Note: the PDK is modified. The flow below ran on IHP SG13G2 with a modified .lib file, in which the cells' delays, pin capacitances and power were randomly rescaled. The results are therefore not those of the original IHP SG13G2. The other PDK files (.lef, .gds, wire RC) are unchanged.

**src/rtl/zpu_wb_pkg.sv**
```systemverilog
// Shared definitions for zpu Wishbone slaves: register indices, CTRL bit
// positions, the decoded request bundle and byte-lane merging.
package zpu_wb_pkg;

    // Word index of each register (byte offset / 4)
    localparam logic [2:0] REG_CTRL     = 3'd0;
    localparam logic [2:0] REG_PRESCALE = 3'd1;
    localparam logic [2:0] REG_LOAD     = 3'd2;
    localparam logic [2:0] REG_COUNT    = 3'd3;
    localparam logic [2:0] REG_STATUS   = 3'd4;

    localparam int CTRL_EN     = 0;
    localparam int CTRL_RELOAD = 1;
    localparam int CTRL_IRQ_EN = 2;
    localparam int CTRL_W      = 3;

    // Request presented to the register logic in the accept cycle
    typedef struct packed {
        logic        we;
        logic [2:0]  idx;
        logic [3:0]  sel;
        logic [31:0] wdata;
    } wb_req_t;

    // Replace the byte lanes of old_val selected by sel with those of new_val
    function automatic logic [31:0] merge_lanes(input logic [31:0] old_val,
                                                input logic [31:0] new_val,
                                                input logic [3:0]  sel);
        logic [31:0] r;
        for (int i = 0; i < 4; i++) begin
            r[8*i +: 8] = sel[i] ? new_val[8*i +: 8] : old_val[8*i +: 8];
        end
        return r;
    endfunction

endpackage

```
**src/rtl/zpu_wb_slave_if.sv**
```systemverilog
// Pipelined Wishbone slave front end: address decode, single-cycle ack and
// registered read data. Never stalls; one request accepted per clock.
module zpu_wb_slave_if
    import zpu_wb_pkg::*;
#(
    parameter logic [31:0] BASE_ADR = 32'h0800_0000,
    parameter logic [31:0] ADR_MASK = 32'hFFFF_FFE0
) (
    input  logic        clk,
    input  logic        rst,
    input  logic [31:0] wb_adr,
    input  logic [31:0] wb_dat_i,
    output logic [31:0] wb_dat_o,
    input  logic [3:0]  wb_sel,
    input  logic        wb_we,
    input  logic        wb_cyc,
    input  logic        wb_stb,
    output logic        wb_ack,
    output logic        wb_stall,
    output logic        req_valid,
    output wb_req_t     req,
    input  logic [31:0] rd_data
);

    logic        ack_q, ack_d;
    logic [31:0] dat_q, dat_d;

    // Decode the current bus request and prepare the ack/read-data response
    always_comb begin
        req_valid = wb_cyc & wb_stb & ((wb_adr & ADR_MASK) == (BASE_ADR & ADR_MASK));
        req.we    = wb_we;
        req.idx   = wb_adr[4:2];
        req.sel   = wb_sel;
        req.wdata = wb_dat_i;
        ack_d     = req_valid;
        // Data bus idles at zero between acks and on write acks
        dat_d     = (req_valid & ~wb_we) ? rd_data : '0;
    end

    // Response registers; reset drops any ack still in flight
    always_ff @(posedge clk) begin
        if (rst) begin
            ack_q <= 1'b0;
            dat_q <= '0;
        end else begin
            ack_q <= ack_d;
            dat_q <= dat_d;
        end
    end

    assign wb_ack   = ack_q;
    assign wb_dat_o = dat_q;
    assign wb_stall = 1'b0;

endmodule

```
**src/rtl/zpu_wb_timer.sv**
```systemverilog
// Prescaled 32-bit down-counter timer on the zpu Wishbone bus, with one-shot
// and auto-reload modes and a level interrupt for zpu_core interrupt[0].
module zpu_wb_timer
    import zpu_wb_pkg::*;
#(
    parameter logic [31:0] BASE_ADR   = 32'h0800_0000,
    parameter logic [31:0] ADR_MASK   = 32'hFFFF_FFE0,
    parameter int          PRESCALE_W = 16
) (
    input  logic        clk,
    input  logic        rst,
    input  logic [31:0] wb_adr,
    input  logic [31:0] wb_dat_i,
    output logic [31:0] wb_dat_o,
    input  logic [3:0]  wb_sel,
    input  logic        wb_we,
    input  logic        wb_cyc,
    input  logic        wb_stb,
    output logic        wb_ack,
    output logic        wb_stall,
    output logic        irq
);

    logic                  req_valid;
    wb_req_t               req;
    logic [31:0]           rd_data;

    logic [CTRL_W-1:0]     ctrl_q, ctrl_d;
    logic [PRESCALE_W-1:0] prescale_q, prescale_d;
    logic [PRESCALE_W-1:0] pcnt_q, pcnt_d;
    logic [31:0]           load_q, load_d;
    logic [31:0]           count_q, count_d;
    logic                  pending_q, pending_d;
    logic                  irq_q, irq_d;

    logic                  tick;
    logic                  wr_en;
    logic [31:0]           wr_merged;

    zpu_wb_slave_if #(
        .BASE_ADR (BASE_ADR),
        .ADR_MASK (ADR_MASK)
    ) u_slave_if (
        .clk       (clk),
        .rst       (rst),
        .wb_adr    (wb_adr),
        .wb_dat_i  (wb_dat_i),
        .wb_dat_o  (wb_dat_o),
        .wb_sel    (wb_sel),
        .wb_we     (wb_we),
        .wb_cyc    (wb_cyc),
        .wb_stb    (wb_stb),
        .wb_ack    (wb_ack),
        .wb_stall  (wb_stall),
        .req_valid (req_valid),
        .req       (req),
        .rd_data   (rd_data)
    );

    // Current contents of the addressed register; also the base for lane merges
    always_comb begin
        rd_data = '0;
        case (req.idx)
            REG_CTRL:     rd_data = 32'(ctrl_q);
            REG_PRESCALE: rd_data = 32'(prescale_q);
            REG_LOAD:     rd_data = load_q;
            REG_COUNT:    rd_data = count_q;
            REG_STATUS:   rd_data = 32'(pending_q);
            default:      rd_data = '0;
        endcase
    end

    // Timer next state; bus writes are applied last so they win over tick effects
    always_comb begin
        tick       = ctrl_q[CTRL_EN] && (pcnt_q == prescale_q);
        wr_en      = req_valid & req.we;
        wr_merged  = merge_lanes(rd_data, req.wdata, req.sel);

        ctrl_d     = ctrl_q;
        prescale_d = prescale_q;
        load_d     = load_q;
        count_d    = count_q;
        pending_d  = pending_q;
        pcnt_d     = (ctrl_q[CTRL_EN] && !tick) ? pcnt_q + PRESCALE_W'(1) : '0;
        irq_d      = pending_q & ctrl_q[CTRL_IRQ_EN];

        // W1C is evaluated before expiry so a same-cycle expiry keeps PENDING set
        if (wr_en && req.idx == REG_STATUS && req.sel[0] && req.wdata[0]) begin
            pending_d = 1'b0;
        end

        if (tick) begin
            if (count_q != '0) begin
                count_d = count_q - 32'd1;
            end else begin
                pending_d = 1'b1;
                if (ctrl_q[CTRL_RELOAD]) begin
                    count_d = load_q;
                end else begin
                    ctrl_d[CTRL_EN] = 1'b0;
                end
            end
        end

        if (wr_en) begin
            case (req.idx)
                REG_CTRL: begin
                    ctrl_d = wr_merged[CTRL_W-1:0];
                    if (!ctrl_q[CTRL_EN] && wr_merged[CTRL_EN]) begin
                        pcnt_d = '0;
                    end
                end
                REG_PRESCALE: prescale_d = wr_merged[PRESCALE_W-1:0];
                REG_LOAD: begin
                    load_d  = wr_merged;
                    count_d = wr_merged;
                end
                default: ;
            endcase
        end
    end

    // Timer state registers
    always_ff @(posedge clk) begin
        if (rst) begin
            ctrl_q     <= '0;
            prescale_q <= '0;
            pcnt_q     <= '0;
            load_q     <= '0;
            count_q    <= '0;
            pending_q  <= 1'b0;
            irq_q      <= 1'b0;
        end else begin
            ctrl_q     <= ctrl_d;
            prescale_q <= prescale_d;
            pcnt_q     <= pcnt_d;
            load_q     <= load_d;
            count_q    <= count_d;
            pending_q  <= pending_d;
            irq_q      <= irq_d;
        end
    end

    assign irq = irq_q;

endmodule

```
**config.mk**
```make
export PLATFORM = ihp-sg13g2
export DESIGN_NAME = zpu_wb_timer
export DESIGN_NICKNAME = d
export VERILOG_FILES = /design/src/rtl/zpu_wb_pkg.sv /design/src/rtl/zpu_wb_slave_if.sv /design/src/rtl/zpu_wb_timer.sv
export SDC_FILE = /design/constraint.sdc
export NUM_CORES = 1
export LEC_CHECK = 0
export ABC_AREA = 1
export BUFFER_PORTS_ARGS = -buffer_cell sg13g2_buf_2
export CAP_MARGIN = 40
export CORE_ASPECT_RATIO = 1.5
export CORE_UTILIZATION = 40
export DETAILED_ROUTE_END_ITERATION = 10
export LIB_FILES = /design/modified/sg13g2_stdcell_typ_1p20V_25C.lib
export PLACE_DENSITY_LB_ADDON = 0.12
export SYNTH_ARGS = -nofsm -noshare
export SYNTH_HDL_FRONTEND = slang
export SYNTH_HIERARCHICAL = 1
export SYNTH_SLANG_ARGS = --single-unit
```
**constraint.sdc**
```tcl
create_clock -name clk -period 2.75 [get_ports clk]
set_input_delay 0.55 -clock clk [delete_from_list [all_inputs] [get_ports clk]]
set_output_delay 0.55 -clock clk [all_outputs]
set_load 0.05 [all_outputs]
```
**ihp-sg13g2_excerpts/config.mk**
```make
# Some lines of ihp-sg13g2/config.mk
# A value set with ?= is a default, which the design's own settings replace.
export DONT_USE_CELLS += \
sg13g2_lgcp_1 \
sg13g2_sighold \
sg13g2_slgcp_1 \
sg13g2_dfrbp_2
export IO_PLACER_V ?= Metal2
export IO_PLACER_H ?= Metal3
export MIN_ROUTING_LAYER    ?= Metal2
export MAX_ROUTING_LAYER    ?= Metal5
```
**ihp-sg13g2_excerpts/tech.lef**
```lef
# Some lines of ihp-sg13g2/lef/sg13g2_tech.lef
LAYER Metal2
  TYPE ROUTING ;
  DIRECTION VERTICAL ;
  PITCH 0.48 ;
  WIDTH 0.20 ;
END Metal2
LAYER Metal3
  TYPE ROUTING ;
  DIRECTION HORIZONTAL ;
  PITCH 0.42 ;
  WIDTH 0.20 ;
END Metal3
LAYER Metal4
  TYPE ROUTING ;
  DIRECTION VERTICAL ;
  PITCH 0.48 ;
  WIDTH 0.20 ;
END Metal4
LAYER Metal5
  TYPE ROUTING ;
  DIRECTION HORIZONTAL ;
  PITCH 0.42 ;
  WIDTH 0.20 ;
END Metal5
# Some lines of ihp-sg13g2/lef/sg13g2_stdcell.lef
SITE CoreSite
  CLASS CORE ;
  SIZE 0.48 BY 3.78 ;
END CoreSite
```
**ihp-sg13g2_excerpts/setRC.tcl**
```tcl
# Some lines of ihp-sg13g2/setRC.tcl
# Resistance in kohm and capacitance in pF, per um of wire. Final timing uses extracted values instead.
set_layer_rc -layer Metal2 -resistance 2.53519E-03 -capacitance 1.69121E-04
set_layer_rc -layer Metal3 -resistance 1.54329E-03 -capacitance 1.82832E-04
set_layer_rc -layer Metal4 -resistance 6.31424E-04 -capacitance 1.66454E-04
set_layer_rc -layer Metal5 -resistance 6.84051E-04 -capacitance 8.57431E-05
set_wire_rc -signal -resistance 2.07259E-03 -capacitance 1.73072E-04
set_wire_rc -clock -resistance 2.48603E-03 -capacitance 1.44812E-04
```
**ihp-sg13g2_excerpts/modified/cells.lib**
```liberty
/* modified .lib (not the original values) */
/* Excerpt of the modified library that the flow read. It holds, for a selection of cell families,
   the type with the most total area after synthesis of the first run. It also covers part of the
   worst setup path after synthesis of the first run. Some of that path's arcs have their delay
   table, with only the index points near the path's slews and loads. Of an arc's conditions, only
   those that set its delay on the path are kept. The other tables are samples, cut to their first
   index points. Everything else is left out. */
/* /design/modified/sg13g2_stdcell_typ_1p20V_25C.lib (modified) */
library (sg13g2_stdcell_typ_1p20V_25C) {
  delay_model : table_lookup;
  capacitive_load_unit (1,pf);
  leakage_power_unit : "1pW";
  time_unit : "1ns";
  voltage_unit : "1V";
  nom_voltage : 1.2;
  power_lut_template (POWER_7x7ds1) {
    variable_1 : input_transition_time;
    variable_2 : total_output_net_capacitance;
  }
  lu_table_template (TIMING_DELAY_7x7ds1) {
    variable_1 : input_net_transition;
    variable_2 : total_output_net_capacitance;
  }
  power_lut_template (passive_POWER_7x1ds1) {
    variable_1 : input_transition_time;
  }
  cell (sg13g2_a21oi_1) {
    area : 9.072;
    cell_leakage_power : 89.2921;
    pin (Y) {
      direction : "output";
      function : "!((A1*A2)+B1)";
      timing () {
        related_pin : "B1";
        timing_sense : negative_unate;
        timing_type : combinational;
        when : "(A1 * !A2)";
        cell_fall (TIMING_DELAY_7x7ds1) {
          index_1 ("0.0186, 0.0966, 0.174");
          index_2 ("0.001, 0.0234");
          values ( \
            "0.0189219, 0.0632001", \
            "0.0374412, 0.102445", \
            "0.047296, 0.131766" \
          );
        }
      }
      internal_power () {
        related_pin : "B1";
        rise_power (POWER_7x7ds1) {
          index_1 ("0.0186, 0.0966, 0.174");
          index_2 ("0.001, 0.0234");
          values ( \
            "0.00191816, 0.00230087", \
            "0.00186732, 0.00208801", \
            "0.00199903, 0.00202253" \
          );
        }
      }
    }
    pin (A1) {
      direction : "input";
      capacitance : 0.00286322;
    }
    pin (A2) {
      direction : "input";
      capacitance : 0.00289702;
    }
    pin (B1) {
      direction : "input";
      capacitance : 0.00273438;
    }
  }
  cell (sg13g2_and2_1) {
    area : 9.072;
    cell_leakage_power : 71.5572;
    pin (X) {
      direction : "output";
      function : "(A*B)";
      timing () {
        related_pin : "A";
        timing_sense : positive_unate;
        timing_type : combinational;
        cell_rise (TIMING_DELAY_7x7ds1) {
          index_1 ("0.0186, 0.0966, 0.174");
          index_2 ("0.001, 0.0234, 0.039");
          values ( \
            "0.0609937, 0.124275, 0.164482", \
            "0.0906082, 0.154785, 0.194922", \
            "0.110042, 0.174979, 0.215324" \
          );
        }
      }
    }
    pin (A) {
      direction : "input";
      capacitance : 0.00193235;
    }
    pin (B) {
      direction : "input";
      capacitance : 0.00192745;
    }
  }
  cell (sg13g2_buf_1) {
    area : 7.2576;
    cell_leakage_power : 87.1504;
    pin (X) {
      direction : "output";
      function : "A";
      timing () {
        related_pin : "A";
        timing_sense : positive_unate;
        timing_type : combinational;
        cell_fall (TIMING_DELAY_7x7ds1) {
          index_1 ("0.0186, 0.0966");
          index_2 ("0.0234, 0.039");
          values ( \
            "0.0830761, 0.109936", \
            "0.109445, 0.136355" \
          );
        }
      }
    }
    pin (A) {
      direction : "input";
      capacitance : 0.00228602;
    }
  }
  cell (sg13g2_dfrbpq_1) {
    area : 48.9888;
    cell_leakage_power : 469.675;
    pin (Q) {
      direction : "output";
      function : "IQ";
      timing () {
        related_pin : "CLK";
        timing_sense : non_unate;
        timing_type : rising_edge;
        cell_rise (TIMING_DELAY_7x7ds1) {
          index_1 ("0.0186, 0.0966");
          index_2 ("0.001, 0.0234, 0.039");
          values ( \
            "0.151623, 0.214909, 0.256926", \
            "0.188067, 0.251911, 0.29404" \
          );
        }
      }
    }
    pin (CLK) {
      direction : "input";
      capacitance : 0.00240962;
      internal_power () {
        rise_power (passive_POWER_7x1ds1) {
          index_1 ("0.0186, 0.0966");
          values ( \
            "0.00817463, 0.00788877" \
          );
        }
      }
    }
    pin (D) {
      direction : "input";
      capacitance : 0.00123507;
    }
    pin (RESET_B) {
      direction : "input";
      capacitance : 0.00442539;
    }
    ff (IQ,IQN) {
      clear : "RESET_B'";
      clocked_on : "CLK";
      next_state : "D";
    }
  }
  cell (sg13g2_inv_1) {
    area : 5.4432;
    cell_leakage_power : 59.223;
    pin (Y) {
      direction : "output";
      function : "!(A)";
    }
    pin (A) {
      direction : "input";
      capacitance : 0.00232263;
    }
  }
  cell (sg13g2_inv_2) {
    area : 7.2576;
    pin (Y) {
      direction : "output";
      function : "!(A)";
      timing () {
        related_pin : "A";
        timing_sense : negative_unate;
        timing_type : combinational;
        cell_rise (TIMING_DELAY_7x7ds1) {
          index_1 ("0.0186, 0.0966");
          index_2 ("0.001, 0.0468");
          values ( \
            "0.0219946, 0.103692", \
            "0.0414061, 0.155861" \
          );
        }
      }
    }
    pin (A) {
      direction : "input";
      capacitance : 0.00459665;
    }
  }
  cell (sg13g2_mux2_1) {
    area : 18.144;
    cell_leakage_power : 209.388;
    pin (X) {
      direction : "output";
      function : "(!S*A0)+(S*A1)";
      timing () {
        related_pin : "A0";
        timing_sense : positive_unate;
        timing_type : combinational;
        cell_rise (TIMING_DELAY_7x7ds1) {
          index_1 ("0.0186, 0.0966");
          index_2 ("0.001, 0.0234");
          values ( \
            "0.0660981, 0.125182", \
            "0.0958103, 0.155173" \
          );
        }
      }
    }
    pin (A0) {
      direction : "input";
      capacitance : 0.00225225;
    }
    pin (A1) {
      direction : "input";
      capacitance : 0.00233653;
    }
    pin (S) {
      direction : "input";
      capacitance : 0.00409075;
    }
  }
  cell (sg13g2_nand2_1) {
    area : 7.2576;
    cell_leakage_power : 63.3716;
    pin (Y) {
      direction : "output";
      function : "!(A*B)";
    }
    pin (A) {
      direction : "input";
      capacitance : 0.00213559;
    }
    pin (B) {
      direction : "input";
      capacitance : 0.00220381;
    }
  }
  cell (sg13g2_nand2_2) {
    area : 10.8864;
    pin (Y) {
      direction : "output";
      function : "!(A*B)";
      timing () {
        related_pin : "A";
        timing_sense : negative_unate;
        timing_type : combinational;
        cell_fall (TIMING_DELAY_7x7ds1) {
          index_1 ("0.0186, 0.0966");
          index_2 ("0.001, 0.0468");
          values ( \
            "0.0352539, 0.163178", \
            "0.0618035, 0.215754" \
          );
        }
      }
    }
    pin (A) {
      direction : "input";
      capacitance : 0.0041378;
    }
    pin (B) {
      direction : "input";
      capacitance : 0.00422772;
    }
  }
  cell (sg13g2_nor2_1) {
    area : 7.2576;
    cell_leakage_power : 47.2664;
    pin (Y) {
      direction : "output";
      function : "!(A+B)";
      internal_power () {
        related_pin : "B";
        rise_power (POWER_7x7ds1) {
          index_1 ("0.0186, 0.0966, 0.174");
          index_2 ("0.001, 0.0234, 0.039");
          values ( \
            "0.0027482, 0.00326222, 0.00326531", \
            "0.00264557, 0.00295059, 0.00299429", \
            "0.00283515, 0.00292338, 0.0029468" \
          );
        }
      }
    }
    pin (A) {
      direction : "input";
      capacitance : 0.00297987;
    }
    pin (B) {
      direction : "input";
      capacitance : 0.00286068;
    }
  }
  cell (sg13g2_nor2_2) {
    area : 10.8864;
    pin (Y) {
      direction : "output";
      function : "!(A+B)";
      timing () {
        related_pin : "B";
        timing_sense : negative_unate;
        timing_type : combinational;
        cell_rise (TIMING_DELAY_7x7ds1) {
          index_1 ("0.0186, 0.0966, 0.174");
          index_2 ("0.001, 0.0234, 0.039");
          values ( \
            "0.0382049, 0.12216, 0.178319", \
            "0.0634494, 0.163888, 0.221308", \
            "0.0764396, 0.198784, 0.261283" \
          );
        }
      }
    }
    pin (A) {
      direction : "input";
      capacitance : 0.00568725;
    }
    pin (B) {
      direction : "input";
      capacitance : 0.00549223;
    }
  }
  cell (sg13g2_o21ai_1) {
    area : 9.072;
    cell_leakage_power : 65.8528;
    pin (Y) {
      direction : "output";
      function : "!((A1+A2)*B1)";
      timing () {
        related_pin : "A1";
        timing_sense : negative_unate;
        timing_type : combinational;
        cell_rise (TIMING_DELAY_7x7ds1) {
          index_1 ("0.0186, 0.0966");
          index_2 ("0.001, 0.0234, 0.039");
          values ( \
            "0.0768677, 0.257171, 0.380632", \
            "0.109651, 0.294437, 0.418223" \
          );
        }
      }
    }
    pin (A1) {
      direction : "input";
      capacitance : 0.00286582;
    }
    pin (A2) {
      direction : "input";
      capacitance : 0.00283951;
    }
    pin (B1) {
      direction : "input";
      capacitance : 0.00272819;
    }
  }
  cell (sg13g2_or2_1) {
    area : 9.072;
    cell_leakage_power : 57.4475;
    pin (X) {
      direction : "output";
      function : "(A+B)";
      timing () {
        related_pin : "A";
        timing_sense : positive_unate;
        timing_type : combinational;
        cell_rise (TIMING_DELAY_7x7ds1) {
          index_1 ("0.0186, 0.0966, 0.174");
          index_2 ("0.001, 0.0234, 0.039");
          values ( \
            "0.0665127, 0.144362, 0.195613", \
            "0.110366, 0.188833, 0.240147", \
            "0.138646, 0.21814, 0.269405" \
          );
        }
      }
    }
    pin (A) {
      direction : "input";
      capacitance : 0.00212313;
    }
    pin (B) {
      direction : "input";
      capacitance : 0.00197552;
    }
  }
  cell (sg13g2_tiehi) {
    area : 7.2576;
    cell_leakage_power : 28.4524;
    pin (L_HI) {
      direction : "output";
      function : "1";
    }
  }
  cell (sg13g2_xnor2_1) {
    area : 14.5152;
    cell_leakage_power : 116.86;
    pin (Y) {
      direction : "output";
      function : "!(A^B)";
      timing () {
        related_pin : "A";
        timing_sense : non_unate;
        timing_type : combinational;
        cell_rise (TIMING_DELAY_7x7ds1) {
          index_1 ("0.0186, 0.0966");
          index_2 ("0.001, 0.0234");
          values ( \
            "0.0478686, 0.164045", \
            "0.0721053, 0.192353" \
          );
        }
      }
    }
    pin (A) {
      direction : "input";
      capacitance : 0.00421634;
    }
    pin (B) {
      direction : "input";
      capacitance : 0.00381623;
    }
  }
}
```
(results with the modified .lib)
# [The excerpt's cells in the synthesized netlist of the first run]
[synth_cell_usage] cell_type="dfrbpq_1" n=134 area_um2=6564.5
[synth_cell_usage] cell_type="a21oi_1" n=177 area_um2=1605.7
[synth_cell_usage] cell_type="nor2_1" n=115 area_um2=834.6
[synth_cell_usage] cell_type="inv_1" n=151 area_um2=821.9
[synth_cell_usage] cell_type="nand2_1" n=110 area_um2=798.3
[synth_cell_usage] cell_type="buf_1" n=80 area_um2=580.6
[synth_cell_usage] cell_type="o21ai_1" n=48 area_um2=435.5
[synth_cell_usage] cell_type="xnor2_1" n=22 area_um2=319.3
[synth_cell_usage] cell_type="nor2_2" n=19 area_um2=206.8
[synth_cell_usage] cell_type="nand2_2" n=16 area_um2=174.2
[synth_cell_usage] cell_type="and2_1" n=17 area_um2=154.2
[synth_cell_usage] cell_type="inv_2" n=6 area_um2=43.5
[synth_cell_usage] cell_type="mux2_1" n=1 area_um2=18.1
[synth_cell_usage] cell_type="tiehi" n=2 area_um2=14.5
[synth_cell_usage] cell_type="or2_1" n=1 area_um2=9.1
[synth_cell_usage] cell_type="other types (23)" n=219 area_um2=2621.2
[synth_cell_usage] cell_type="total" n=1118 area_um2=15202.2

# [Worst setup path after synthesis of the first run, arc by arc]
# Ideal clock, no wire load.
[synth_path_start] kind="input to register" input_arrival_ns=0.5500
[synth_path_arcs] cell_type="inv_2" pins="A->Y" edge_in_out="fall->rise" input_slew_ns=0.0000 fanout=1 load_pF=0.0019 arc_delay_ns=0.0189 t_out_ns=0.5689
[synth_path_arcs] cell_type="and2_1" pins="A->X" edge_in_out="rise->rise" input_slew_ns=0.0101 fanout=1 load_pF=0.0019 arc_delay_ns=0.0604 t_out_ns=0.6293
[synth_path_arcs] cell_type="and2_1" pins="A->X" edge_in_out="rise->rise" input_slew_ns=0.0203 fanout=1 load_pF=0.0042 arc_delay_ns=0.0707 t_out_ns=0.7000
[synth_path_arcs] cell_type="nand2_2" pins="A->Y" edge_in_out="rise->fall" input_slew_ns=0.0288 fanout=1 load_pF=0.0054 arc_delay_ns=0.0512 t_out_ns=0.7512
[synth_path_arcs] cell_type="nor2_2" pins="B->Y" edge_in_out="fall->rise" input_slew_ns=0.0397 fanout=2 load_pF=0.0045 arc_delay_ns=0.0590 t_out_ns=0.8102
[synth_path_arcs] cell_type="inv_1" pins="A->Y" edge_in_out="rise->fall" input_slew_ns=0.0545 fanout=2 load_pF=0.0056 arc_delay_ns=0.0517 t_out_ns=0.8619
[synth_path_arcs] cell_type="nor2_1" pins="B->Y" edge_in_out="fall->rise" input_slew_ns=0.0372 fanout=1 load_pF=0.0022 arc_delay_ns=0.0590 t_out_ns=0.9208
[synth_path_arcs] cell_type="nand2_1" pins="A->Y" edge_in_out="rise->fall" input_slew_ns=0.0499 fanout=4 load_pF=0.0118 arc_delay_ns=0.1120 t_out_ns=1.0328
[synth_path_arcs] cell_type="nor2_1" pins="A->Y" edge_in_out="fall->rise" input_slew_ns=0.1037 fanout=5 load_pF=0.0200 arc_delay_ns=0.2279 t_out_ns=1.2607
[synth_path_arcs] cell_type="inv_1" pins="A->Y" edge_in_out="rise->fall" input_slew_ns=0.2253 fanout=2 load_pF=0.0045 arc_delay_ns=0.0895 t_out_ns=1.3502
[synth_path_arcs] cell_type="buf_1" pins="A->X" edge_in_out="fall->fall" input_slew_ns=0.0664 fanout=10 load_pF=0.0275 arc_delay_ns=0.1064 t_out_ns=1.4565
[synth_path_arcs] cell_type="buf_2" pins="A->X" edge_in_out="fall->fall" input_slew_ns=0.0712 fanout=10 load_pF=0.0229 arc_delay_ns=0.0888 t_out_ns=1.5454
[synth_path_arcs] cell_type="o21ai_1" pins="A1->Y" edge_in_out="fall->rise" input_slew_ns=0.0375 fanout=2 load_pF=0.0056 arc_delay_ns=0.1221 t_out_ns=1.6674
[synth_path_arcs] cell_type="a21oi_1" pins="B1->Y" edge_in_out="rise->fall" input_slew_ns=0.1067 fanout=1 load_pF=0.0012 arc_delay_ns=0.0395 t_out_ns=1.7069
[synth_capture] arrival_ns=1.7069 t_required_ns=2.6304 setup_slack_ns=0.9235

(results with the modified .lib)
==> summary.md, run 1 <==
| Metric | Value |
|---|---|
| Status | `finished with violations` |
| Violated checks | `fanout limit` |
| Critical path cell sequence | `nor3_1 > inv_2 > nor3_2 > nand4_1 > nor2_2 > nand2_1 > nor2b_1 > nand3_1 > xnor2_1 > nand2_1 > a21oi_1` |
| Synthesized area per cell | `13.6 um^2` |
| CP max FO | `6` |
| Vias in the first global route | `7567` |
| Drt pass-1 iters | `4` |
| Synth top area share | `0.432` |
| Via density per instance | `5.50` |
| Total core area | `37200 um^2` |
| Post-synth top cells | `177 x a21oi_1, 151 x inv_1, 134 x dfrbpq_1, 115 x nor2_1, 110 x nand2_1` |
| Primary FF master, synth | `dfrbpq_1` |
| PD cells | `246 nW/um^2` |
| CTS Buf Count | `49` |
| Tmin final | `2330 ps` |
| Clock skew | `11.5 ps` |
| Slowest stage delay, CP | `320 ps` |
| Row Count | `62` |
| Final core utilization | `0.491` |
| CTS resizes | `0` |
| CTS Hold Bufs | `0` |
| DR WL Metal4 | `1310 um` |
| GRT Util Overall | `0.0838` |
| Port bufs | `104` |
| CTS tree | `done` |
| Metal3 wire length | `12600 um` |
| Starting density of the core | `0.408` |
| Top cell by count, worst path | `nand2_1` |
| Clock tree sinks | `134` |
| Max-cap violations | `0` |
| RSZ-0062 raised after global routing | `false` |
| Die area | `53200 um^2` |
| Worst slew margin | `0.722` |
| Largest net degree at the start of global routing | `17` |
| H-tree depth | `5` |
| Layout cell share with drive strength beyond 1 | `0.177` |
| Via count | `7645` |
| Reg clk slew, reported paths | `20 ps` |
| IO Pins | `108` |
| DRT antenna net count | `0` |
| Post-synth top area cell | `dfrbpq_1` |
| Peak supply drop | `9.10 mV` |
| Post-Syn Area | `15200 um^2` |
| Post-CTS setup buffer count | `0` |
| Peak Freq | `429 MHz` |
| Register area share after synthesis | `0.432` |
| CTS Buffer Depth | `3` |
| Yosys reg bits | `134` |
| Ys Warns | `4` |
| Well Taps | `0` |
| Total negative slack | `0 ps` |
| Final hold viol count | `0` |
| Number of distinct library cells after synthesis | `38` |
| Crit path DAT | `2490 ps` |
| Kind of critical path | `register to register` |
| Die Wd | `194 um` |
| Area Growth Syn to Fin | `20.3%` |
| Setup WS post-layout | `419 ps` |
| Routed Metal2 length | `19100 um` |
| GRT overflow | `0` |
| Setup crit end kind | `register` |
| CP max stage cell | `nor3_1` |
| WP data required | `2900 ps` |
| Cell total after placement | `1336` |
| Tcrit/Tclk final | `0.848` |
| Count leader, synth | `a21oi_1` |
| Fin nets | `1460` |
| Post-route insts no fill | `1391` |
| Worst Hold Class | `register to register` |
| Antenna violations before repair | `0` |
| Routed WL | `33000 um` |
| Critical Path Source Type | `register` |
| Global-route wire length before repair | `51000 um` |
| Static Leak | `684 nW` |
| # setup viols final | `0` |
| Slew Limit Fails | `0` |
| Ranking of synthesized cells by area | `dfrbpq_1 43%, a21oi_1 11%, nor2_1 5.5%, inv_1 5.4%, nand2_1 5.3%` |
| Routed len/inst | `23.7 um` |
| Post-DP HPWL | `26400 um` |
| Worst skew pair latency | `280 ps` |
| Remaining DRCs | `0` |
| Iter 0 DRT Violations | `359` |
| Die height | `274 um` |
| Post-synthesis cell count | `1118` |
| Slew @ Worst Pin | `697 ps` |
| Gpl congestion | `0.465` |
| Max-fanout violation count | `1` |
| WHS | `290 ps` |
| Root Driver | `buf_8` |
| N_diodes | `0` |
| DP Worst Slack | `463 ps` |
report_power, final:
group	internal [W]	switching [W]
Clock	0.00172	0.000697
Sequential	0.00196	0.000000000000199
Combinational	0.0000421	0.0000716
stage by stage:
stage               cell area (um^2)  power [W]
CTS                            18300    0.00453
global placement               16700    0.00208
detailed placement             16700    0.00208
floorplan                      16200    0.00204
global route                   18300    0.00464
finish                         18300    0.00449
per-layer routing:
metal | track usage | share of wire
Metal3 | 0.118 | 0.38
Metal5 | 0 | 0
Metal4 | 0.00248 | 0.040
Metal2 | 0.224 | 0.58
flip-flops by register name (all words and copies together) (netlist names):
| register | flops |
|---|---|
| u_slave_if/wb_dat_o | 32 |
| irq | 1 |
| pending_q | 1 |
| prescale_q | 16 |
| load_q | 32 |
| count_q | 32 |
| u_slave_if/wb_ack | 1 |
| pcnt_q | 16 |
| ctrl_q | 3 |
placed cells by master (no fill, tap or decap), drive strengths merged:
cell    netlist  routed
a21o          9       9
a21oi       180     180
a221oi       16      16
a22oi        17      17
and2         17      17
and3          5       5
buf          95     238
dfrbpq      134     134
inv         159     159
mux2          1       1
nand2       126     126
nand2b       20      20
nand3        38      38
nand3b        1       1
nand4        14      14
nor2        134     134
nor2b        36      36
nor3         30      30
nor4          7       7
o21ai        48      48
or2           1       1
tiehi         2     134
tielo         1       1
xnor2        22      22
xor2          3       3
critical path, delay by kind of cell, from the launching register on:
kind / cells / cell delay, ps
and+or+nand+nor: 8 / 1710
DFF: 1 / 190
buffers and inverters: 1 / 140
xor gates and xnor gates: 1 / 100
AOI/OAI and AO/OA: 1 / 70
final timing paths:
path | cells past startpoint | slack, ps | to | from
worst max-delay path | 11 | 420 | count_q[30] | count_q[6]
worst min-delay path | 2 | 290 | load_q[22] | load_q[22]
worst max register to register | 11 | 420 | count_q[30] | count_q[6]
worst min register to register | 2 | 290 | load_q[22] | load_q[22]
kinds of logic after synthesis:
| logic type | Yosys count | synth area share |
|---|---|---|
| other | 3 | 0.00143 |
| DFF | 134 | 0.432 |
| AOI/OAI and AO/OA | 270 | 0.172 |
| muxes | 1 | 0.00119 |
| buffers and inverters | 256 | 0.121 |
| xor gates and xnor gates | 25 | 0.0239 |
| and+or+nand+nor | 429 | 0.248 |
layout make-up:
| cell class | instances | area (um^2) |
|---|---|---|
| clock buffer | 55 | 1560 |
| tie | 135 | 980 |
| sequential | 134 | 6560 |
| multi-input combinational | 725 | 6770 |
| fill | 2331 | 18900 |
| timing repair buffer | 183 | 1520 |
| inverter | 159 | 887 |
Power figures use the tool's default switching activity.
==> run 2: changes to the inputs <==
--- a/config.mk
+++ b/config.mk
@@ -5,7 +5,7 @@
 export SDC_FILE = /design/constraint.sdc
 export NUM_CORES = 1
 export LEC_CHECK = 0
-export ABC_AREA = 1
+export ABC_AREA = 0
 export BUFFER_PORTS_ARGS = -buffer_cell sg13g2_buf_2
 export CAP_MARGIN = 40
 export CORE_ASPECT_RATIO = 1.5
==> constraint.sdc (replaced) <==
create_clock -name clk -period 2.33 [get_ports clk]
set_input_delay 0.466 -clock clk [delete_from_list [all_inputs] [get_ports clk]]
set_output_delay 0.466 -clock clk [all_outputs]
set_load 0.05 [all_outputs]
(results with the modified .lib)
==> run 2 against run 1 <==
  * The flow still finishes with violations (fanout limit)
  * Global-route usage grew 0.90 points
  * Via count grew 1.9%
  * Cell count shrank 5.2%
==> summary.md, run 2 <==
| Metric | Value |
|---|---|
| Status | `finished with violations` |
| Violated checks | `fanout limit` |
| Worst Hold Class | `register to register` |
| Worst skew pair latency | `280 ps (about the same)` |
| DR WL Metal4 | `2030 um (+56%)` |
| Well Taps | `0 (unchanged)` |
| Port bufs | `104 (unchanged)` |
| WHS | `277 ps (-13.6 ps)` |
| Tcrit/Tclk final | `0.854` |
| Synthesized area per cell | `14.9 um^2 (+9.9%)` |
| CTS resizes | `0 (unchanged)` |
| Slew Limit Fails | `0 (unchanged)` |
| Die area | `54300 um^2 (+2.1%)` |
| GRT Util Overall | `0.0928 (+0.00898)` |
| Setup crit end kind | `register` |
| Setup WS post-layout | `340 ps (-79.3 ps)` |
| Die height | `277 um (+1.1%)` |
| Largest net degree at the start of global routing | `17 (unchanged)` |
| Post-synth top area cell | `dfrbpq_1` |
| Slowest stage delay, CP | `320 ps (about the same)` |
| Total core area | `38300 um^2 (+2.8%)` |
| WP data required | `2490 ps (-410 ps)` |
| Drt pass-1 iters | `4 (unchanged)` |
| CP max stage cell | `nand4_1` |
| DRT antenna net count | `0 (unchanged)` |
| Routed WL | `37500 um (+14%)` |
| Clock skew | `10.6 ps (-0.917 ps)` |
| Metal3 wire length | `14800 um (+18%)` |
| Post-synthesis cell count | `1043 (-6.7%)` |
| Via density per instance | `5.90 (+7.4%)` |
| Main combinational cell family by area after synthesis | `simple AND/OR/NAND/NOR gates` |
| Cell total after placement | `1264 (-5.4%)` |
| Total negative slack | `0 ps (unchanged)` |
| Crit path DAT | `2140 ps (-350 ps)` |
| Seq. cell area | `6560 um^2 (unchanged)` |
| Synth top area share | `0.421 (-0.0106)` |
| Multi-input logic area | `7550 um^2 (+11%)` |
| Iter 0 DRT Violations | `510 (+42%)` |
| Post-CTS setup buffer count | `0 (unchanged)` |
| Final core utilization | `0.492 (+0.000601)` |
| Ys Warns | `4 (unchanged)` |
| Layout cell share with drive strength beyond 1 | `0.163 (-0.0138)` |
| Slew @ Worst Pin | `555 ps (-141 ps)` |
| Commonest cells after routing, fill and taps aside | `134 x dfrbpq_1, 134 x tiehi, 122 x buf_2` |
| Routed Metal2 length | `20700 um (+8.2%)` |
| Vias in the first global route | `7778 (+2.8%)` |
| Simple-Gate Fraction of Synth Area | `0.282 (+0.0334)` |
| Post-Syn Area | `15600 um^2 (+2.5%)` |
| Peak supply drop | `5.72 mV (-37%)` |
| CTS Hold Bufs | `0 (unchanged)` |
| Count leader, synth | `dfrbpq_1` |
| DP Worst Slack | `51.7 ps (-411 ps)` |
| Critical path cell sequence | `buf_2 > nor4_2 > nand4_1 > nor3_1 > buf_1 > nand4_1 > buf_2 > buf_1 > buf_1 > o21ai_1 > a21oi_1` |
| Fillcell total | `2318 (-0.56%)` |
| Max-cap violations | `0 (unchanged)` |
| Reg clk slew, reported paths | `20 ps (about the same)` |
| Post-synth top cells | `134 x dfrbpq_1, 119 x buf_1, 118 x nor2_1, 112 x nand2_1, 70 x a21oi_1` |
| Tmin final | `1990 ps` |
| Gpl congestion | `0.511 (+9.8%)` |
| PD cells | `284 nW/um^2 (+16%)` |
| CTS tree | `done` |
| Cell family with most CP delay | `simple AND/OR/NAND/NOR gates` |
| CTS Buf Count | `49 (unchanged)` |
| CP Buf/Inv Count | `5 (+4)` |
| Ranking of synthesized cells by area | `dfrbpq_1 42%, buf_1 5.5%, nor2_1 5.5%, nor4_2 5.3%, nand2_1 5.2%` |
| Post-route insts no fill | `1319 (-5.2%)` |
| GRT overflow | `0 (unchanged)` |
| Root Driver | `buf_8` |
| IO Pins | `108 (unchanged)` |
| Post-synthesis mux area share | `0.0561 (+0.0549)` |
| Complex-gate fraction of the synthesized area | `0.106 (-0.0658)` |
| Routed len/inst | `28.4 um (+20%)` |
| Post-DP HPWL | `30600 um (+16%)` |
| Global-route wire length before repair | `56000 um (+9.8%)` |
| H-tree depth | `5 (unchanged)` |
| Row Count | `63 (+1.6%)` |
| Kind of critical path | `input pin to register` |
| Number of distinct library cells after synthesis | `35 (-7.9%)` |
| Via count | `7787 (+1.9%)` |
| Peak Freq | `503 MHz` |
| RSZ-0062 raised after global routing | `false` |
| Antenna violations before repair | `0 (unchanged)` |
| Clock tree sinks | `134 (unchanged)` |
| Top cell by count, worst path | `buf_1` |
| Primary FF master, synth | `dfrbpq_1` |
| Register area share after synthesis | `0.421 (-0.0106)` |
| Max-fanout violation count | `1 (unchanged)` |
| N_diodes | `0 (unchanged)` |
| Area Growth Syn to Fin | `20.8%` |
| CP max FO | `8 (+2)` |
| CTS Buffer Depth | `3 (unchanged)` |
| XOR/XNOR Fraction of Synth Area | `0.0400 (+0.0162)` |
| Fin nets | `1388 (-4.9%)` |
| Critical Path Source Type | `input pin` |
| Remaining DRCs | `0 (unchanged)` |
| Final hold viol count | `0 (unchanged)` |
| Static Leak | `704 nW (+2.9%)` |
| Starting density of the core | `0.407 (-0.00128)` |
| Yosys reg bits | `134 (unchanged)` |
| # setup viols final | `0 (unchanged)` |
| Worst slew margin | `0.778 (+0.0563)` |
| Die Wd | `196 um (+1.0%)` |
-- run 2: logic make-up after synthesis --
| kind of cell | count (synthesis) |
|---|---|
| buf+inv | 197 |
| compound gates | 168 |
| other cells | 3 |
| mux | 46 |
| flops | 134 |
| simple gates | 452 |
| xor+xnor | 43 |
-- run 2: layout make-up --
class / count / share of cell area
Clock buffer: 55 / 0.0828
Timing Repair Buffer: 223 / 0.0975
Tie cell: 135 / 0.0520
Inverter: 63 / 0.0182
Multi-Input combinational cell: 709 / 0.401
Sequential cell: 134 / 0.349
-- run 2: path summary, 6_finish.rpt --
check / start / end / slack (ps) / depth (start not counted)
worst max-delay path: wb_adr[10] / count_q[11] / 340 / 11
worst min-delay path: pending_q / irq / 280 / 1
worst max register to register: count_q[18] / count_q[16] / 440 / 9
worst min register to register: pending_q / irq / 280 / 1
-- run 2: stage by stage --
step / power (W) / cell area (um^2)
CTS: 0.00539 / 18800
global route: 0.00553 / 18800
global placement: 0.00250 / 17300
detailed placement: 0.00250 / 17300
finish: 0.00535 / 18800
floorplan: 0.00243 / 16500
-- run 2: layer usage --
layer	global-route usage	up-vias	part of all wire
Metal1	-	4044	-
Metal2	0.251	3500	0.55
Metal3	0.130	243	0.40
Metal4	0.00399	0	0.054
Metal5	0	-	0
-- run 2: worst register-to-register path, stage delays in order (launching register included) --
cell and delay (ps):
dfrbpq_1 230, nor3_2 260, nand4_1 180, buf_1 130, nor4_2 340, buf_1 160, nand4_1 220, buf_1 90
a22oi_1 80, o21ai_1 90
-- run 2: report_power, final --
part	internal (W)	switching, W
Sequential	0.00231	0.000000000000236
Combinational	0.0000667	0.000108
Clock	0.00203	0.000832
==> run 3: changes to the inputs <==
--- a/config.mk
+++ b/config.mk
@@ -15,5 +15,4 @@
 export PLACE_DENSITY_LB_ADDON = 0.12
 export SYNTH_ARGS = -nofsm -noshare
 export SYNTH_HDL_FRONTEND = slang
-export SYNTH_HIERARCHICAL = 1
 export SYNTH_SLANG_ARGS = --single-unit
(results with the modified .lib)
==> run 3 against run 2 <==
  * The run still ends with fanout limit unresolved
  * Critical endpoint is now count_q[30]
  * Non-clock buffer count down 29
  * Total power down 0.32%
  * Clock power about the same
  * Combinational power down 8%
  * Highest routed layer is now Metal5
==> summary.md, run 3 <==
| Metric | Value |
|---|---|
| Iter 0 DRT Violations | `407 (-20%)` |
| Antenna violations before repair | `0 (unchanged)` |
| Slowest stage delay, CP | `350 ps (+30 ps)` |
| RSZ-0062 raised after global routing | `false` |
| Count leader, synth | `dfrbpq_1` |
| Status | `finished with violations` |
| Cell family with most CP delay | `simple AND/OR/NAND/NOR gates` |
| Routed WL | `31700 um (-15%)` |
| Global-route wire length before repair | `48300 um (-14%)` |
| Die Wd | `186 um (-5.0%)` |
| Slew @ Worst Pin | `366 ps (-189 ps)` |
| Post-Syn Area | `13700 um^2 (-12%)` |
| CP max stage cell | `or4_1` |
| CTS Hold Bufs | `0 (unchanged)` |
| N_diodes | `0 (unchanged)` |
| Vias in the first global route | `6911 (-11%)` |
| Slew Limit Fails | `0 (unchanged)` |
| Primary FF master, synth | `dfrbpq_1` |
| CTS tree | `done` |
| Fin nets | `1260 (-9.2%)` |
| Final core utilization | `0.514 (+0.0222)` |
| H-tree depth | `5 (unchanged)` |
| Port bufs | `104 (unchanged)` |
| Reg clk slew, reported paths | `20 ps (about the same)` |
| CTS Buf Count | `49 (unchanged)` |
| Post-synthesis cell count | `887 (-15%)` |
| Worst Hold Class | `register to register` |
| Tcrit/Tclk final | `0.868 (+0.0143)` |
| Via density per instance | `5.80 (-1.8%)` |
| Max-cap violations | `0 (unchanged)` |
| Tmin final | `2020 ps (+33.3 ps)` |
| Number of distinct library cells after synthesis | `36 (+2.9%)` |
| PD cells | `309 nW/um^2 (+8.7%)` |
| Total core area | `33600 um^2 (-12%)` |
| IO Pins | `108 (unchanged)` |
| Layout cell share with drive strength beyond 1 | `0.148 (-0.0152)` |
| Synth top area share | `0.478 (+0.0565)` |
| CP max FO | `7 (-1)` |
| Ys Warns | `1 (-3)` |
| CP Buf/Inv Count | `1 (-4)` |
| Area post-placement | `15700 um^2 (-9.0%)` |
| Worst slew margin | `0.854 (+0.0755)` |
| CTS resizes | `0 (unchanged)` |
| Register area share after synthesis | `0.478 (+0.0565)` |
| Row Count | `59 (-6.3%)` |
| Yosys reg bits | `134 (unchanged)` |
| Root Driver | `buf_8` |
| Clock tree sinks | `134 (unchanged)` |
| Post-synth top cells | `134 x dfrbpq_1, 109 x nor2_1, 97 x a21oi_1, 92 x nand2_1, 72 x buf_1` |
| Via count | `6905 (-11%)` |
| GRT overflow | `0 (unchanged)` |
| Die height | `262 um (-5.3%)` |
| Gpl congestion | `0.471 (-7.9%)` |
| Total negative slack | `0 ps (unchanged)` |
| Area Growth Syn to Fin | `25.7%` |
| WP data required | `2470 ps (-20 ps)` |
| Static Leak | `600 nW (-15%)` |
| DRT antenna net count | `0 (unchanged)` |
| Post-DP HPWL | `25200 um (-18%)` |
| Ranking of synthesized cells by area | `dfrbpq_1 48%, a21oi_1 6.4%, nor2_1 5.8%, nand2_1 4.9%, o21ai_1 3.9%` |
| Starting density of the core | `0.409 (+0.00182)` |
| Final hold viol count | `0 (unchanged)` |
| Critical Path Source Type | `register` |
| Critical path cell sequence | `or4_1 > or3_1 > nor3_2 > nand4_1 > buf_1 > nor3_1 > nor2_1 > a221oi_1` |
| Fillcell total | `2023 (-13%)` |
| Synthesized area per cell | `15.5 um^2 (+3.7%)` |
| Post-synth top area cell | `dfrbpq_1` |
| Die area | `48800 um^2 (-10%)` |
| Post-CTS setup buffer count | `0 (unchanged)` |
| Remaining DRCs | `0 (unchanged)` |
| Max-fanout violation count | `1 (unchanged)` |
| Well Taps | `0 (unchanged)` |
| Setup crit end kind | `register` |
| Clock skew | `21.1 ps (+10.5 ps)` |
| Drt pass-1 iters | `5 (+1)` |
| GRT Util Overall | `0.0879 (-0.00492)` |
| Worst skew pair latency | `290 ps (about the same)` |
| Commonest cells after routing, fill and taps aside | `134 x dfrbpq_1, 134 x tiehi, 115 x buf_2` |
| Routed len/inst | `26.6 um (-6.4%)` |
| Largest net degree at the start of global routing | `17 (unchanged)` |
| Final Cell Area | `17300 um^2 (-8.3%)` |
| CTS Buffer Depth | `3 (unchanged)` |
| Crit path DAT | `2160 ps (+20 ps)` |
| Peak supply drop | `6.70 mV (+17%)` |
| Kind of critical path | `register to register` |
| Violated checks | `fanout limit` |
| Peak Freq | `494 MHz (-1.6%)` |
| # setup viols final | `0 (unchanged)` |
-- run 3: cell count changes after synthesis, sizes merged, moves of 23 or more --
cell	delta
buf	-56
inv	-47
nor4	-41
a21oi	+27
nor3	-27
mux2	-23
xnor2	-23
-- run 3: metal layers --
layer   GRT usage  wire (um)  vias up
Metal5          0          6        -
Metal1          -          -     3651
Metal3      0.125      12600      200
Metal2      0.232      17600     3052
Metal4    0.00390       1500        2
-- run 3: final cells by class --
type	instances	area, um^2	area share
Multi-Input combinational cell	657	6460	0.374
Clock buffer	55	1560	0.0902
Inverter	16	87.1	0.00504
Tie cell	135	980	0.0567
Sequential cell	134	6560	0.380
Timing Repair Buffer	194	1620	0.0939
-- run 3: power breakdown --
group              switching [W]  internal [W]
clock network           0.000830       0.00203
registers      0.000000000000154       0.00231
logic                  0.0000977     0.0000627
-- run 3: kinds of logic (layout without fill, tap and decap cells) --
kind of cell	Yosys count	after routing	share of synthesized area
xor gates and xnor gates	33	33	0.0349
AOI/OAI and AO/OA	215	215	0.155
and+or+nand+nor	386	386	0.247
buffers and inverters	94	265	0.0510
muxes	23	23	0.0333
other	2	135	0.00106
DFF	134	134	0.478
-- run 3: stage by stage --
step           total power [W]  hold slack, ps  setup slack [ps]  std cells
6_report               0.00534             298               307       1191
2_1_floorplan          0.00241             250               586       1020
4_1_cts                0.00537             292               299       1191
5_1_grt                0.00551             314              95.0       1191
3_5_place_dp           0.00248             293               202       1136
3_3_place_gp           0.00248             286               193       1136
-- run 3: worst paths after layout --
| check | start | to | slack, ps | cells past startpoint |
|---|---|---|---|---|
| setup / recovery | count_q[3] | count_q[30] | 310 | 8 |
| hold / removal | load_q[19] | load_q[19] | 300 | 2 |
| setup reg to reg | count_q[3] | count_q[30] | 310 | 8 |
| hold reg to reg | load_q[19] | load_q[19] | 300 | 2 |
-- run 3: worst min-delay path, delay by kind of cell, from the launching register on --
| kind | cells | cell delay (ps) |
|---|---|---|
| AND/OR/NAND/NOR | 1 | 50 |
| flip-flops | 1 | 170 |
| AO/OA/AOI/OAI | 1 | 50 |
